## src/rtl/riscv_pkg.sv

```systemverilog
// Shared RISC-V front-end constants used by the fetch path and its benches.
package riscv_pkg;

    localparam int unsigned XLEN     = 32;
    localparam int unsigned INST_W   = 32;
    localparam logic [31:0] RESET_PC = 32'h0000_011C;

endpackage

```

## src/rtl/ifetch_fifo.sv

```systemverilog
// Synchronous FIFO with push/pop/clear; head is always the oldest entry.
module ifetch_fifo #(
    parameter int unsigned WIDTH = 32,
    parameter int unsigned DEPTH = 2
) (
    input  logic                         clk_i,
    input  logic                         reset_i,
    input  logic                         clear_i,
    input  logic                         push_i,
    input  logic [WIDTH-1:0]             push_data_i,
    input  logic                         pop_i,
    output logic [WIDTH-1:0]             head_o,
    output logic [$clog2(DEPTH+1)-1:0]   count_o,
    output logic                         full_o,
    output logic                         empty_o
);

    localparam int unsigned PTR_W = (DEPTH > 1) ? $clog2(DEPTH) : 1;
    localparam int unsigned CNT_W = $clog2(DEPTH + 1);

    logic [WIDTH-1:0] mem [DEPTH];
    logic [PTR_W-1:0] rd_ptr;
    logic [PTR_W-1:0] wr_ptr;

    function automatic logic [PTR_W-1:0] next_ptr(input logic [PTR_W-1:0] p);
        return (p == PTR_W'(DEPTH - 1)) ? '0 : p + PTR_W'(1);
    endfunction

    always_ff @(posedge clk_i) begin
        if (reset_i) begin
            rd_ptr  <= '0;
            wr_ptr  <= '0;
            count_o <= '0;
            for (int i = 0; i < int'(DEPTH); i++) mem[i] <= '0;
        end else if (clear_i) begin
            rd_ptr  <= '0;
            wr_ptr  <= '0;
            count_o <= '0;
        end else begin
            assert (!(push_i && full_o && !pop_i)) else $error("ifetch_fifo overflow");
            assert (!(pop_i && empty_o)) else $error("ifetch_fifo underflow");
            if (push_i) begin
                mem[wr_ptr] <= push_data_i;
                wr_ptr      <= next_ptr(wr_ptr);
            end
            if (pop_i) rd_ptr <= next_ptr(rd_ptr);
            unique case ({push_i, pop_i})
                2'b10:   count_o <= count_o + CNT_W'(1);
                2'b01:   count_o <= count_o - CNT_W'(1);
                default: ;
            endcase
        end
    end

    always_comb begin
        head_o  = mem[rd_ptr];
        full_o  = (count_o == CNT_W'(DEPTH));
        empty_o = (count_o == '0);
    end

endmodule

```

## src/rtl/ifetch_unit.sv

```systemverilog
// Fetch front end: credit-limited imem requests, in-order response queue,
// and wrong-path response squashing after a redirect.
module ifetch_unit #(
    parameter int unsigned XLEN    = riscv_pkg::XLEN,
    parameter int unsigned DEPTH   = 2,
    parameter int unsigned MAX_OUT = 2
) (
    input  logic            clk_i,
    input  logic            reset_i,
    input  logic [XLEN-1:0] pc_i,
    input  logic            redirect_i,
    output logic            halt_o,
    output logic            imem_req_valid_o,
    output logic [XLEN-1:0] imem_req_addr_o,
    input  logic            imem_req_ready_i,
    input  logic            imem_rsp_valid_i,
    input  logic [XLEN-1:0] imem_rsp_data_i,
    output logic            inst_valid_o,
    output logic [XLEN-1:0] inst_o,
    output logic [XLEN-1:0] inst_pc_o,
    input  logic            inst_ready_i
);

    localparam int unsigned OUT_W = $clog2(MAX_OUT + 1);
    localparam int unsigned CNT_W = $clog2(DEPTH + 1);

    logic [OUT_W-1:0]  outstanding;
    logic [OUT_W-1:0]  discard;
    logic [OUT_W-1:0]  aq_count;
    logic              aq_full;
    logic              aq_empty;
    logic [XLEN-1:0]   aq_head;
    logic [CNT_W-1:0]  buf_count;
    logic              buf_full;
    logic              buf_empty;
    logic [2*XLEN-1:0] buf_head;
    logic              can_issue;
    logic              fire;
    logic              rsp_live;
    logic              rsp_drop;
    logic              pop;

    // Credit check uses registered occupancy; a pop frees its slot one cycle later.
    always_comb begin
        can_issue = ~reset_i & ~redirect_i
                  & ((32'(outstanding) + 32'(discard)) < MAX_OUT)
                  & ((32'(buf_count) + 32'(outstanding)) < DEPTH);
        fire             = can_issue & imem_req_ready_i;
        rsp_live         = imem_rsp_valid_i & (discard == '0) & ~redirect_i;
        rsp_drop         = imem_rsp_valid_i & (discard != '0);
        inst_valid_o     = ~buf_empty & ~redirect_i & ~reset_i;
        pop              = inst_valid_o & inst_ready_i;
        halt_o           = ~fire;
        imem_req_valid_o = can_issue;
        imem_req_addr_o  = pc_i;
        {inst_o, inst_pc_o} = buf_head;
    end

    // On redirect every live read becomes a read to squash, minus one returning now.
    always_ff @(posedge clk_i) begin
        if (reset_i) begin
            outstanding <= '0;
            discard     <= '0;
        end else begin
            assert (!(imem_rsp_valid_i && outstanding == '0 && discard == '0))
                else $error("ifetch_unit response with nothing outstanding");
            assert (aq_count == outstanding) else $error("ifetch_unit address queue out of sync");
            assert (!(fire && aq_full && !rsp_live)) else $error("ifetch_unit address queue overflow");
            assert (!(rsp_live && (aq_empty || buf_full))) else $error("ifetch_unit response without slot");
            if (redirect_i) begin
                outstanding <= '0;
                discard     <= discard + outstanding - OUT_W'(imem_rsp_valid_i);
            end else begin
                outstanding <= outstanding + OUT_W'(fire) - OUT_W'(rsp_live);
                discard     <= discard - OUT_W'(rsp_drop);
            end
        end
    end

    ifetch_fifo #(.WIDTH(XLEN), .DEPTH(MAX_OUT)) u_addr_q (
        .clk_i       (clk_i),
        .reset_i     (reset_i),
        .clear_i     (redirect_i),
        .push_i      (fire),
        .push_data_i (pc_i),
        .pop_i       (rsp_live),
        .head_o      (aq_head),
        .count_o     (aq_count),
        .full_o      (aq_full),
        .empty_o     (aq_empty)
    );

    ifetch_fifo #(.WIDTH(2*XLEN), .DEPTH(DEPTH)) u_inst_buf (
        .clk_i       (clk_i),
        .reset_i     (reset_i),
        .clear_i     (redirect_i),
        .push_i      (rsp_live),
        .push_data_i ({imem_rsp_data_i, aq_head}),
        .pop_i       (pop),
        .head_o      (buf_head),
        .count_o     (buf_count),
        .full_o      (buf_full),
        .empty_o     (buf_empty)
    );

endmodule

```

## config.mk

```make
export PLATFORM = asap7
export DESIGN_NAME = ifetch_unit
export DESIGN_NICKNAME = d
export VERILOG_FILES = /design/src/rtl/riscv_pkg.sv /design/src/rtl/ifetch_fifo.sv /design/src/rtl/ifetch_unit.sv
export SDC_FILE = /design/constraint.sdc
export NUM_CORES = 1
export LEC_CHECK = 0
export ABC_AREA = 1
export BUFFER_PORTS_ARGS = -buffer_cell BUFx2_ASAP7_75t_R
export CORE_ASPECT_RATIO = 1.5
export CORE_MARGIN = 1
export CORE_UTILIZATION = 43
export CORNER = BC
export CTS_CLUSTER_SIZE = 10
export DETAILED_ROUTE_END_ITERATION = 12
export GPL_ROUTABILITY_DRIVEN = 0
export MAX_ROUTING_LAYER = M5
export PLACE_DENSITY = 0.75
export SYNTH_ARGS = -nofsm -noshare
export SYNTH_HDL_FRONTEND = slang
export SYNTH_HIERARCHICAL = 1
export SYNTH_MINIMUM_KEEP_SIZE = 0
export SYNTH_SLANG_ARGS = --single-unit
```

## constraint.sdc

```tcl
# times in ps, capacitances in fF
create_clock -name clk_i -period 211 [get_ports clk_i]
set_clock_uncertainty 20 [all_clocks]
set_input_delay 0 -clock clk_i [delete_from_list [all_inputs] [get_ports clk_i]]
set_output_delay 0 -clock clk_i [all_outputs]
set_load 10 [all_outputs]
```

# After elaboration in Yosys (flattened, before gate mapping)
# Memories as Yosys holds them, arrays and structs flattened. A register that Yosys moved wholly into a read port is not among the register bits.
# Cells that the tools add are included.
# W data, S select, Z words.
# word_totals
ff_bits	10
mem_bits_rw	192
input_bits	70
out_inout_bits	99
wordCells	73
n_memories	2
# memory_table
name	words	width	rd	rd_clocked_by_memory_dff	wr	line	rtl
u_inst_buf.mem	2	64	1	1	2	ifetch_fifo.sv:21	logic [WIDTH-1:0] mem [DEPTH];
u_addr_q.mem	2	32	1	1	2	ifetch_fifo.sv:21	
# op_classes
addsub	13
order_cmp	2
eq_ne	2
muxes	26
n_bitwise	14
n_reduce_logical	7
# ops
operator	n
$mux W64	1
$reduce_or A64 Y1	1
$mux W32	1
$reduce_or A32 Y1	1
$mux W1	22
$and A1 B1 Y1	10
$add A2 B2 Y3	2
$lt A3 B2 Y1 const B	2
$sub A2 B1 Y2	3
$add A1 B1 Y1 const B	4
$logic_not A2 Y1	2
$not A1 Y1	4
$pmux W2 S2	1
$reduce_bool A2 Y1	2
$add A2 B1 Y2	1
$add A2 B1 Y2 const B	1
$add A2 B2 Y2	1
$eq A2 B1 Y1 const B	1
$eq A2 B2 Y1 const B	1
$mux W2	1
$reduce_or A2 Y1	1
$sub A2 B1 Y2 const B	1

# Depth between registers and ports, before layout
# Gate-level depths: netlist of the first run.
# logic_depth
depth_word	11
mapped_depth	11
depth_no_buf	8

# Modules after synthesis
# The synthesis of the first run kept the hierarchy.
# modules_own_cells
mod	n_inst	cells_per_inst	area_per_inst_um2	seq_area_each_um2
ifetch_fifo at u_inst_buf	1	658	96.184	38.783
ifetch_fifo at u_addr_q	1	346	48.056	20.120
ifetch_unit	1	95	9.579	1.166

# Worst setup path after synthesis of the first run
# Ideal clock, no wire load.
# synth_timing
path_kind	register -> register
from	register u_inst_buf.count_o[0]
to	memory u_addr_q.mem[2][10] (netlist: u_addr_q/mem[1][10])
setup_ps	14.4
arrival_ps	206.2
t_required_ps	176.6
path_slack_ps	-29.6
stages_incl_launch_ff	11
path_buffers	2
synth_period_minus_slack_ps	240.6
cell_sequence	DFFHQNx1 > INVx1 > OAI21x1 > NAND3x2 > NOR2x2 > INVx4 > NOR2x2 > AO21x1 > BUFx6f > BUFx12f > OAI21x1
# synth_rtl
element	line	rtl
from (decl)	ifetch_fifo.sv:13	output logic [$clog2(DEPTH+1)-1:0] count_o,
from (signal assigned)	ifetch_fifo.sv:48	2'b10: count_o <= count_o + CNT_W'(1);
from (signal assigned)	ifetch_fifo.sv:49	2'b01: count_o <= count_o - CNT_W'(1);
to (decl)	ifetch_fifo.sv:21	

==> reports/metrics.csv, run 1 <==
metric,value,unit
outcome,finished with violations,
failing checks,negative setup slack,
worst path bufs/invs,3,
sw power,0.000960,W
largest net degree at the start of global routing,32,
Max-Cap Viols,0,
Longest Clk Path Bufs,3,
cell area after synthesis,152,um2
vias per cell,5.99,
syn_nets,1152,
clock sinks,204,
"reg-to-reg slack, setup",-22,ps
post-DP HPWL,2110,um
final setup fails,168,
WL final,3560,um
Final nets,1790,
Cells after Synth,1082,
Max H-tree Level,1,
drt first-iter violations,111,
DIE WIDTH,17.3,um
final setup TNS,-2151,ps
gr usage total,11.9,%
"Largest delay share family, worst path",buffers and inverters,
drt wl/cell,1.88,um
"non-filler cells, final",1897,
DR WL M3,1960,um
most frequent cell on the critical path,BUFx12f,
CP Launch Type,flip-flop,
via count,11400,
Worst Tran Pin Value,59.6,ps
worst r2r src,u_inst_buf/count_o[1]$_SDFFE_PP0P_,
ant diodes,0,
crit path DAT,218,ps
TritonRoute pass-1 iters,4,
final instance area,218,um2
grt ovf,0,
layout cell share with drive strength beyond 1,49.5,%
biggest cell delay along the critical path,50,ps
global-route wire length before repair,5220,um
RSZ-0062 raised after global routing,yes,
port buffer count,168,
DRC errors left,0,
"Period Utilization, post-route",113,%
Power Density,17500,mW/mm2
Pleak,153,nW
M2 Routed Length,1290,um
fin. max-slew vios,0,
crit path capture type,output port,
DP Area,166,um2
fin crit period,238,ps
Area growth syn-to-layout,43.7,%
peak fanout along the critical path,12,
Logic pwr share,16.5,%
most frequent cells in the layout,"BUFx2 (533), DFFHQNx1 (201), OAI21x1 (198)",
crit path cell chain,"BUFx12f, BUFx12f, NOR2x1, AO21x1, BUFx6f",
Fin. Hold Viols,0,
min setup slack post-route,-26.9,ps
Worst path slowest cell,DFFHQNx3,
initial core utilization,43.8,%
clock network power share,44.0,%
internal cell power,0.00287,W
row count,84,
die area,434,um2
WL M4,196,um
VDD IR-drop max,7.97,mV
Flop pwr share,39.5,%
Core Region,347,um2
TritonCTS buffer count,24,
Detail Route Antenna Nets,0,
WS Path Type,reg -> out,
Sw Ratio,25.1,%
worst slew margin relative to its limit,81.4,%
"most common cell after layout, fill and taps aside",BUFx2,
"Reg clk slew, reported paths",9,ps
CP Depth,5,
Avg Synthesized Cell Area,0.140,um2
io pins,169,
synth warn,34,
worst r2r path cells,11,
fillers,1505,
Final Power,0.00383,W
final core utilization,62.9,%
vias in the first global route,10700,
Worst Hold Class,in -> reg,
CTS tree,done,
root buf cell,BUFx8,
fmax,4200,MHz
Worst EP required,191,ps
Die Height,25.0,um
Critical Path Sink,inst_o[2],
Clock Latency Late Sink,69,ps
Worst R2R End,u_addr_q/mem[1][19]$_SDFFCE_PN0P_,
DP Cell Count,1390,
[how the worst min path moves through the flow]
stage	startpoint	end	slack [ps]	cells past startpoint
finish	imem_rsp_data_i[7]	u_inst_buf/mem[0][39]$_SDFFCE_PN0P_	0.3	9
global route	pc_i[10]	u_addr_q/mem[0][10]$_SDFFCE_PN0P_	0.03	9
CTS	pc_i[15]	u_addr_q/mem[0][15]$_SDFFCE_PN0P_	-71	3
detailed placement	imem_rsp_data_i[28]	u_inst_buf/mem[0][60]$_SDFFCE_PN0P_	-0.9	3
global placement	imem_rsp_data_i[28]	u_inst_buf/mem[0][60]$_SDFFCE_PN0P_	-0.9	3
floorplan	imem_rsp_data_i[2]	u_inst_buf/mem[0][34]$_SDFFCE_PN0P_	-19	2
[routing by layer]
metal  share of wire, %  track usage [%]  vias up
M1                    -                -     4729
M2                   36             18.8     6061
M3                   55             21.0      458
M4                  5.5             1.71      113
M5                  3.2             2.33        0
M6                    0                -        0
M7                    0                -        -
[tightest hold or removal path, cell delays in order]
cell and delay [ps]:
BUFx2 10, BUFx2 12, BUFx2 12, BUFx2 12
BUFx2 12, BUFx2 12, BUFx2 15, NAND2x2 9
OAI21x1 5
[sequential cells by signal, summed over array words and instances, names as in the netlist, named ones only]
| signal | count |
|---|---|
| u_inst_buf/wr_ptr | 1 |
| u_inst_buf/rd_ptr | 1 |
| u_inst_buf/mem | 128 |
| u_inst_buf/count_o | 2 |
| u_addr_q/mem | 64 |
| u_addr_q/wr_ptr | 1 |
| u_addr_q/rd_ptr | 1 |
| discard | 2 |
| outstanding | 2 |
[power by group through the flow]
stage	clock network (W)	registers [W]	logic, W
after floorplan	0	0.00155	0.000307
after global placement	0	0.00155	0.000389
after detailed placement	0	0.00155	0.000391
after CTS	0.00170	0.00151	0.000541
after global routing	0.00175	0.00151	0.000650
final	0.00168	0.00151	0.000630
[area by class of cell]
class	count	area, um2	share of cell area, %
multi-input combinational	656	75.2	34.5
timing repair buffer	716	64.8	29.7
sequential	204	59.5	27.3
clock buffer	34	8.24	3.78
inverter	118	5.42	2.49
tap	168	4.90	2.25
clock inverter	1	0.102	0.0468
[through the flow]
| step | hold slack (ps) | setup WS, ps |
|---|---|---|
| final | 0.326 | -26.9 |
| after floorplan | -18.7 | -16.7 |
| after global routing | 0.0275 | -29.7 |
| after CTS | -70.7 | -19.7 |
| after detailed placement | -0.880 | -7.64 |
| after global placement | -0.937 | -6.38 |
[timing repair]
action,in CTS,in global routing
pin swaps,11,21
gates cloned,7,15
hold buffers,292,130
endpoints found under the hold margin,204,204
setup endpoints to repair,169,214
gates resized for setup,225,63
setup buffers,11,18
(Power assumes the default switching activity.)
==> run 2: changes to the inputs <==
--- a/config.mk
+++ b/config.mk
@@ -5,7 +5,6 @@
 export SDC_FILE = /design/constraint.sdc
 export NUM_CORES = 1
 export LEC_CHECK = 0
-export ABC_AREA = 1
 export BUFFER_PORTS_ARGS = -buffer_cell BUFx2_ASAP7_75t_R
 export CORE_ASPECT_RATIO = 1.5
 export CORE_MARGIN = 1
@@ -14,6 +13,7 @@
 export CTS_CLUSTER_SIZE = 10
 export DETAILED_ROUTE_END_ITERATION = 12
 export GPL_ROUTABILITY_DRIVEN = 0
+export HOLD_SLACK_MARGIN = 8.0
 export MAX_ROUTING_LAYER = M5
 export PLACE_DENSITY = 0.75
 export SYNTH_ARGS = -nofsm -noshare
==> run 2 against run 1 <==
Compared with the run above: the run still ends with negative setup slack unresolved; final cell count rose by 1.0%; via count rose by 7.8%; total power rose by 7.3%; critical path type unchanged; largest cell class is now buffers.
==> reports/metrics.csv, run 2 <==
metric,value,unit
Core Region,322,um2
layout cell share with drive strength beyond 1,69.4,%
Worst EP required,191,ps
DP Cell Count,1330,
Cells after Synth,1065,
peak fanout along the critical path,7,
ant diodes,0,
Detail Route Antenna Nets,0,
final setup TNS,-5120,ps
VDD IR-drop max,11.5,mV
most frequent cells in the layout,"BUFx2 (597), NAND2x1 (208), DFFHQNx1 (202)",
min setup slack post-route,-31.7,ps
clock sinks,204,
"Reg clk slew, reported paths",9,ps
Worst Tran Pin Value,172,ps
Worst path slowest cell,DFFHQNx3,
Worst Hold Class,in -> reg,
vias per cell,6.39,
DRC errors left,0,
"most common cell after layout, fill and taps aside",BUFx2,
syn_nets,1135,
port buffer count,168,
gr usage total,12.1,%
Avg Synthesized Cell Area,0.132,um2
cell area after synthesis,141,um2
Reg with most FFs,u_inst_buf/mem,
crit path capture type,output port,
TritonCTS buffer count,24,
final setup fails,258,
Final nets,1814,
row count,81,
RSZ-0062 raised after global routing,yes,
smallest hold slack,9.26,ps
Max-Cap Viols,0,
Max H-tree Level,1,
DIE WIDTH,16.8,um
Die Height,24.2,um
largest net degree at the start of global routing,91,
"non-filler cells, final",1916,
Fin. Hold Viols,0,
fin crit period,243,ps
WL final,3920,um
Longest Clk Path Bufs,3,
synth warn,34,
via count,12200,
Clock Latency Late Sink,70,ps
outcome,finished with violations,
worst r2r src,discard[1]$_SDFF_PP0_,
TritonRoute pass-1 iters,4,
post-DP HPWL,1740,um
worst slew margin relative to its limit,46.3,%
Worst R2R End,u_addr_q/mem[0][25]$_SDFFCE_PN0P_,
max reg flops,128,
drt first-iter violations,275,
grt ovf,0,
drt wl/cell,2.04,um
global-route wire length before repair,5010,um
vias in the first global route,10400,
Worst Min Path Start,imem_rsp_data_i[21],
Power Density,19000,mW/mm2
CTS tree,done,
crit path cell chain,"BUFx6f, BUFx12f, BUFx12f, NAND2x2, OA21x2, BUFx6f",
"Period Utilization, post-route",115,%
CP Launch Type,flip-flop,
fin. max-slew vios,0,
largest registers,"u_inst_buf/mem x128, u_addr_q/mem x64",
Placement Setup Slack,-25.1,ps
io pins,169,
worst r2r path cells,8,
Area growth syn-to-layout,53.7,%
initial core utilization,43.7,%
WS Path Type,reg -> out,
biggest cell delay along the critical path,51,ps
root buf cell,BUFx8,
failing checks,negative setup slack,
Critical Path Sink,inst_o[18],
crit path DAT,223,ps
"reg-to-reg slack, setup",-31,ps
Pleak,169,nW
die area,406,um2
fmax,4120,MHz
[run 2: area by class of cell]
| class | instances | area [um2] |
|---|---|---|
| flip-flops and latches | 204 | 59.5 |
| clock inverters | 1 | 0.102 |
| repair buffers | 764 | 69.5 |
| well taps | 162 | 4.72 |
| fillers | 1275 | 106 |
| inverters | 114 | 5.19 |
| multi-input cells | 636 | 69.3 |
| clock buffers | 35 | 8.31 |
[run 2: report_power, final]
group          switching, W  internal (W)  total [W]
logic              0.000395      0.000446   0.000841
clock network      0.000609       0.00108    0.00169
registers         0.0000440       0.00154    0.00158
total               0.00105       0.00306    0.00411
[run 2: critical path, delay by kind of cell, from the launching register on]
| family | cells | cell delay [ps] |
|---|---|---|
| buf+inv | 4 | 64 |
| flops | 1 | 51 |
| simple gates | 1 | 9 |
| compound gates | 1 | 19 |
[run 2: metrics by stage]
step | area, um2 | util [%] | total power (W)
after floorplan | 142 | - | 0.00205
after global placement | 151 | 46.9 | 0.00213
after detailed placement | 151 | 46.9 | 0.00214
after CTS | 192 | 59.6 | 0.00398
after global routing | 217 | 67.2 | 0.00419
final | 217 | 67.2 | 0.00411
[run 2: worst min-delay path by stage]
stage,end,cells past startpoint
floorplan,discard[0]$_SDFF_PP0_,1
global placement,outstanding[1]$_SDFF_PP0_,3
detailed placement,outstanding[1]$_SDFF_PP0_,3
CTS,u_addr_q/mem[0][28]$_SDFFCE_PN0P_,2
global route,u_inst_buf/mem[1][53]$_SDFFCE_PN0P_,8
finish,u_inst_buf/mem[1][53]$_SDFFCE_PN0P_,8
[run 2: repair_timing]
item	in CTS	in global routing
setup buffers	10	20
gates resized for setup	274	131
setup endpoints to repair	259	258
hold buffers	281	201
hold endpoints to repair	199	137
gates cloned	20	21
pin swaps	25	24
[run 2: routing by layer]
layer  GRT usage [%]  vias up  wire length, um
M1                 -     4853                -
M2              20.2     6630             1380
M3              20.3      643             2130
M4              1.90      120              279
M5              2.37        0              132
M6                 -        0                0
M7                 -        -                0
==> run 3: changes to the inputs <==
--- a/config.mk
+++ b/config.mk
@@ -16,6 +16,7 @@
 export HOLD_SLACK_MARGIN = 8.0
 export MAX_ROUTING_LAYER = M5
 export PLACE_DENSITY = 0.75
+export SKIP_CTS_REPAIR_TIMING = 1
 export SYNTH_ARGS = -nofsm -noshare
 export SYNTH_HDL_FRONTEND = slang
 export SYNTH_HIERARCHICAL = 1
==> run 3 against run 2 <==
Compared with the run above: the run ends with negative hold slack, negative setup slack unresolved; via count fell by 12%; setup slack got worse by 0.51 ps; final cell count fell by 12%; hold slack got worse by 75 ps; clock power barely moved; final area fell by 11%; critical path type is now reg -> reg.
==> reports/metrics.csv, run 3 (synthesis results as in run 2) <==
metric,value,unit
RSZ-0062 raised after global routing,yes,
Worst Hold Class,in -> reg,
global-route wire length before repair,3970,um
Fin. Hold Viols,50,
DRC errors left,0,
largest net degree at the start of global routing,91,
DIE WIDTH,16.8,um
Longest Clk Path Bufs,3,
peak fanout along the critical path,32,
crit path capture type,flip-flop,
VDD IR-drop max,11.5,mV
WS Path Type,reg -> reg,
fin. max-slew vios,0,
Area growth syn-to-layout,36.5,%
max reg flops,128,
io pins,169,
vias in the first global route,8386,
post-DP HPWL,1740,um
Pleak,145,nW
fin crit period,243,ps
drt wl/cell,1.88,um
fmax,4110,MHz
Detail Route Antenna Nets,0,
smallest hold slack,-65.8,ps
CP Launch Type,flip-flop,
most frequent cells in the layout,"BUFx2 (397), NAND2x1 (266), DFFHQNx1 (202)",
Power Density,20600,mW/mm2
worst slew margin relative to its limit,39.2,%
"Period Utilization, post-route",115,%
crit path DAT,281,ps
initial core utilization,43.7,%
root buf cell,BUFx8,
via count,10800,
WL final,3180,um
min setup slack post-route,-32.2,ps
largest registers,"u_inst_buf/mem x128, u_addr_q/mem x64",
port buffer count,168,
Worst EP required,248,ps
"most common cell after layout, fill and taps aside",BUFx2,
outcome,finished with violations,
Final nets,1590,
CTS tree,done,
row count,81,
final setup fails,259,
die area,406,um2
failing checks,"negative hold slack, negative setup slack",
final setup TNS,-5164,ps
Worst Tran Pin Value,194,ps
gr usage total,9.44,%
final instance area,192,um2
ant diodes,0,
DP Cell Count,1330,
"Reg clk slew, reported paths",9,ps
Core Region,322,um2
grt ovf,0,
drt first-iter violations,287,
Reg with most FFs,u_inst_buf/mem,
Clock Latency Late Sink,69,ps
Max H-tree Level,1,
Die Height,24.2,um
TritonCTS buffer count,24,
Max-Cap Viols,0,
TritonRoute pass-1 iters,4,
layout cell share with drive strength beyond 1,61.0,%
"non-filler cells, final",1692,
clock sinks,204,
DP Area,151,um2
vias per cell,6.39,
==> run 3: changes by cell type in the layout (fill, tap and decap cells not counted), sizes merged <==
cell  before  now
BUF      799  575
==> run 3: stage by stage <==
| stage | utilization (%) | total power, W | setup slack [ps] |
|---|---|---|---|
| after floorplan | - | 0.00205 | -23.4 |
| after global placement | 46.9 | 0.00213 | -22.0 |
| after detailed placement | 46.9 | 0.00214 | -25.1 |
| after CTS | 49.5 | 0.00380 | -35.1 |
| after global routing | 59.7 | 0.00405 | -33.5 |
| final | 59.7 | 0.00396 | -32.2 |
==> run 3: worst max-delay path, stage by stage (launching register included) <==
cell and delay (ps):
DFFHQNx1 41, INVx2 9, INVx2 6, AND4x2 27, AND3x4 22, INVx3 5
OR3x2 27, BUFx10 21, NAND2x1 15, OA211x2 21
==> run 3: final cells by class <==
class                           count  area [um2]
Clock inverter                      1       0.102
Clock buffer                       35        8.31
Sequential cell                   204        59.5
Fill cell                        1445         130
Tap cell                          162        4.72
Timing Repair Buffer              540        48.7
Multi-Input combinational cell    636        65.9
Inverter                          114        5.16
==> run 3: final timing paths <==
kind                                       start  slack [ps]                             endpoint  cells after the start
min                                      pc_i[4]         -66     u_addr_q/mem[1][4]$_SDFFCE_PN0P_                      2
min reg2reg  u_inst_buf/mem[1][56]$_SDFFCE_PN0P_          37  u_inst_buf/mem[1][56]$_SDFFCE_PN0P_                      2
max reg2reg   u_inst_buf/count_o[1]$_SDFFE_PP0P_         -32     u_addr_q/mem[1][3]$_SDFFCE_PN0P_                      9
max           u_inst_buf/count_o[1]$_SDFFE_PP0P_         -32     u_addr_q/mem[1][3]$_SDFFCE_PN0P_                      9
==> run 3: metal layers <==
metal	vias to the layer above	routed length [um]	GRT usage (%)
M7	-	0	-
M6	0	0	-
M5	0	114	2.32
M4	107	226	1.83
M1	4405	-	-
M2	5786	1200	17.4
M3	513	1640	13.9
==> run 3: where the power goes <==
part	switching, W	internal, W	total, W
sequential	0.0000386	0.00154	0.00158
combinational	0.000351	0.000350	0.000702
clock	0.000607	0.00108	0.00168
total	0.000997	0.00296	0.00396
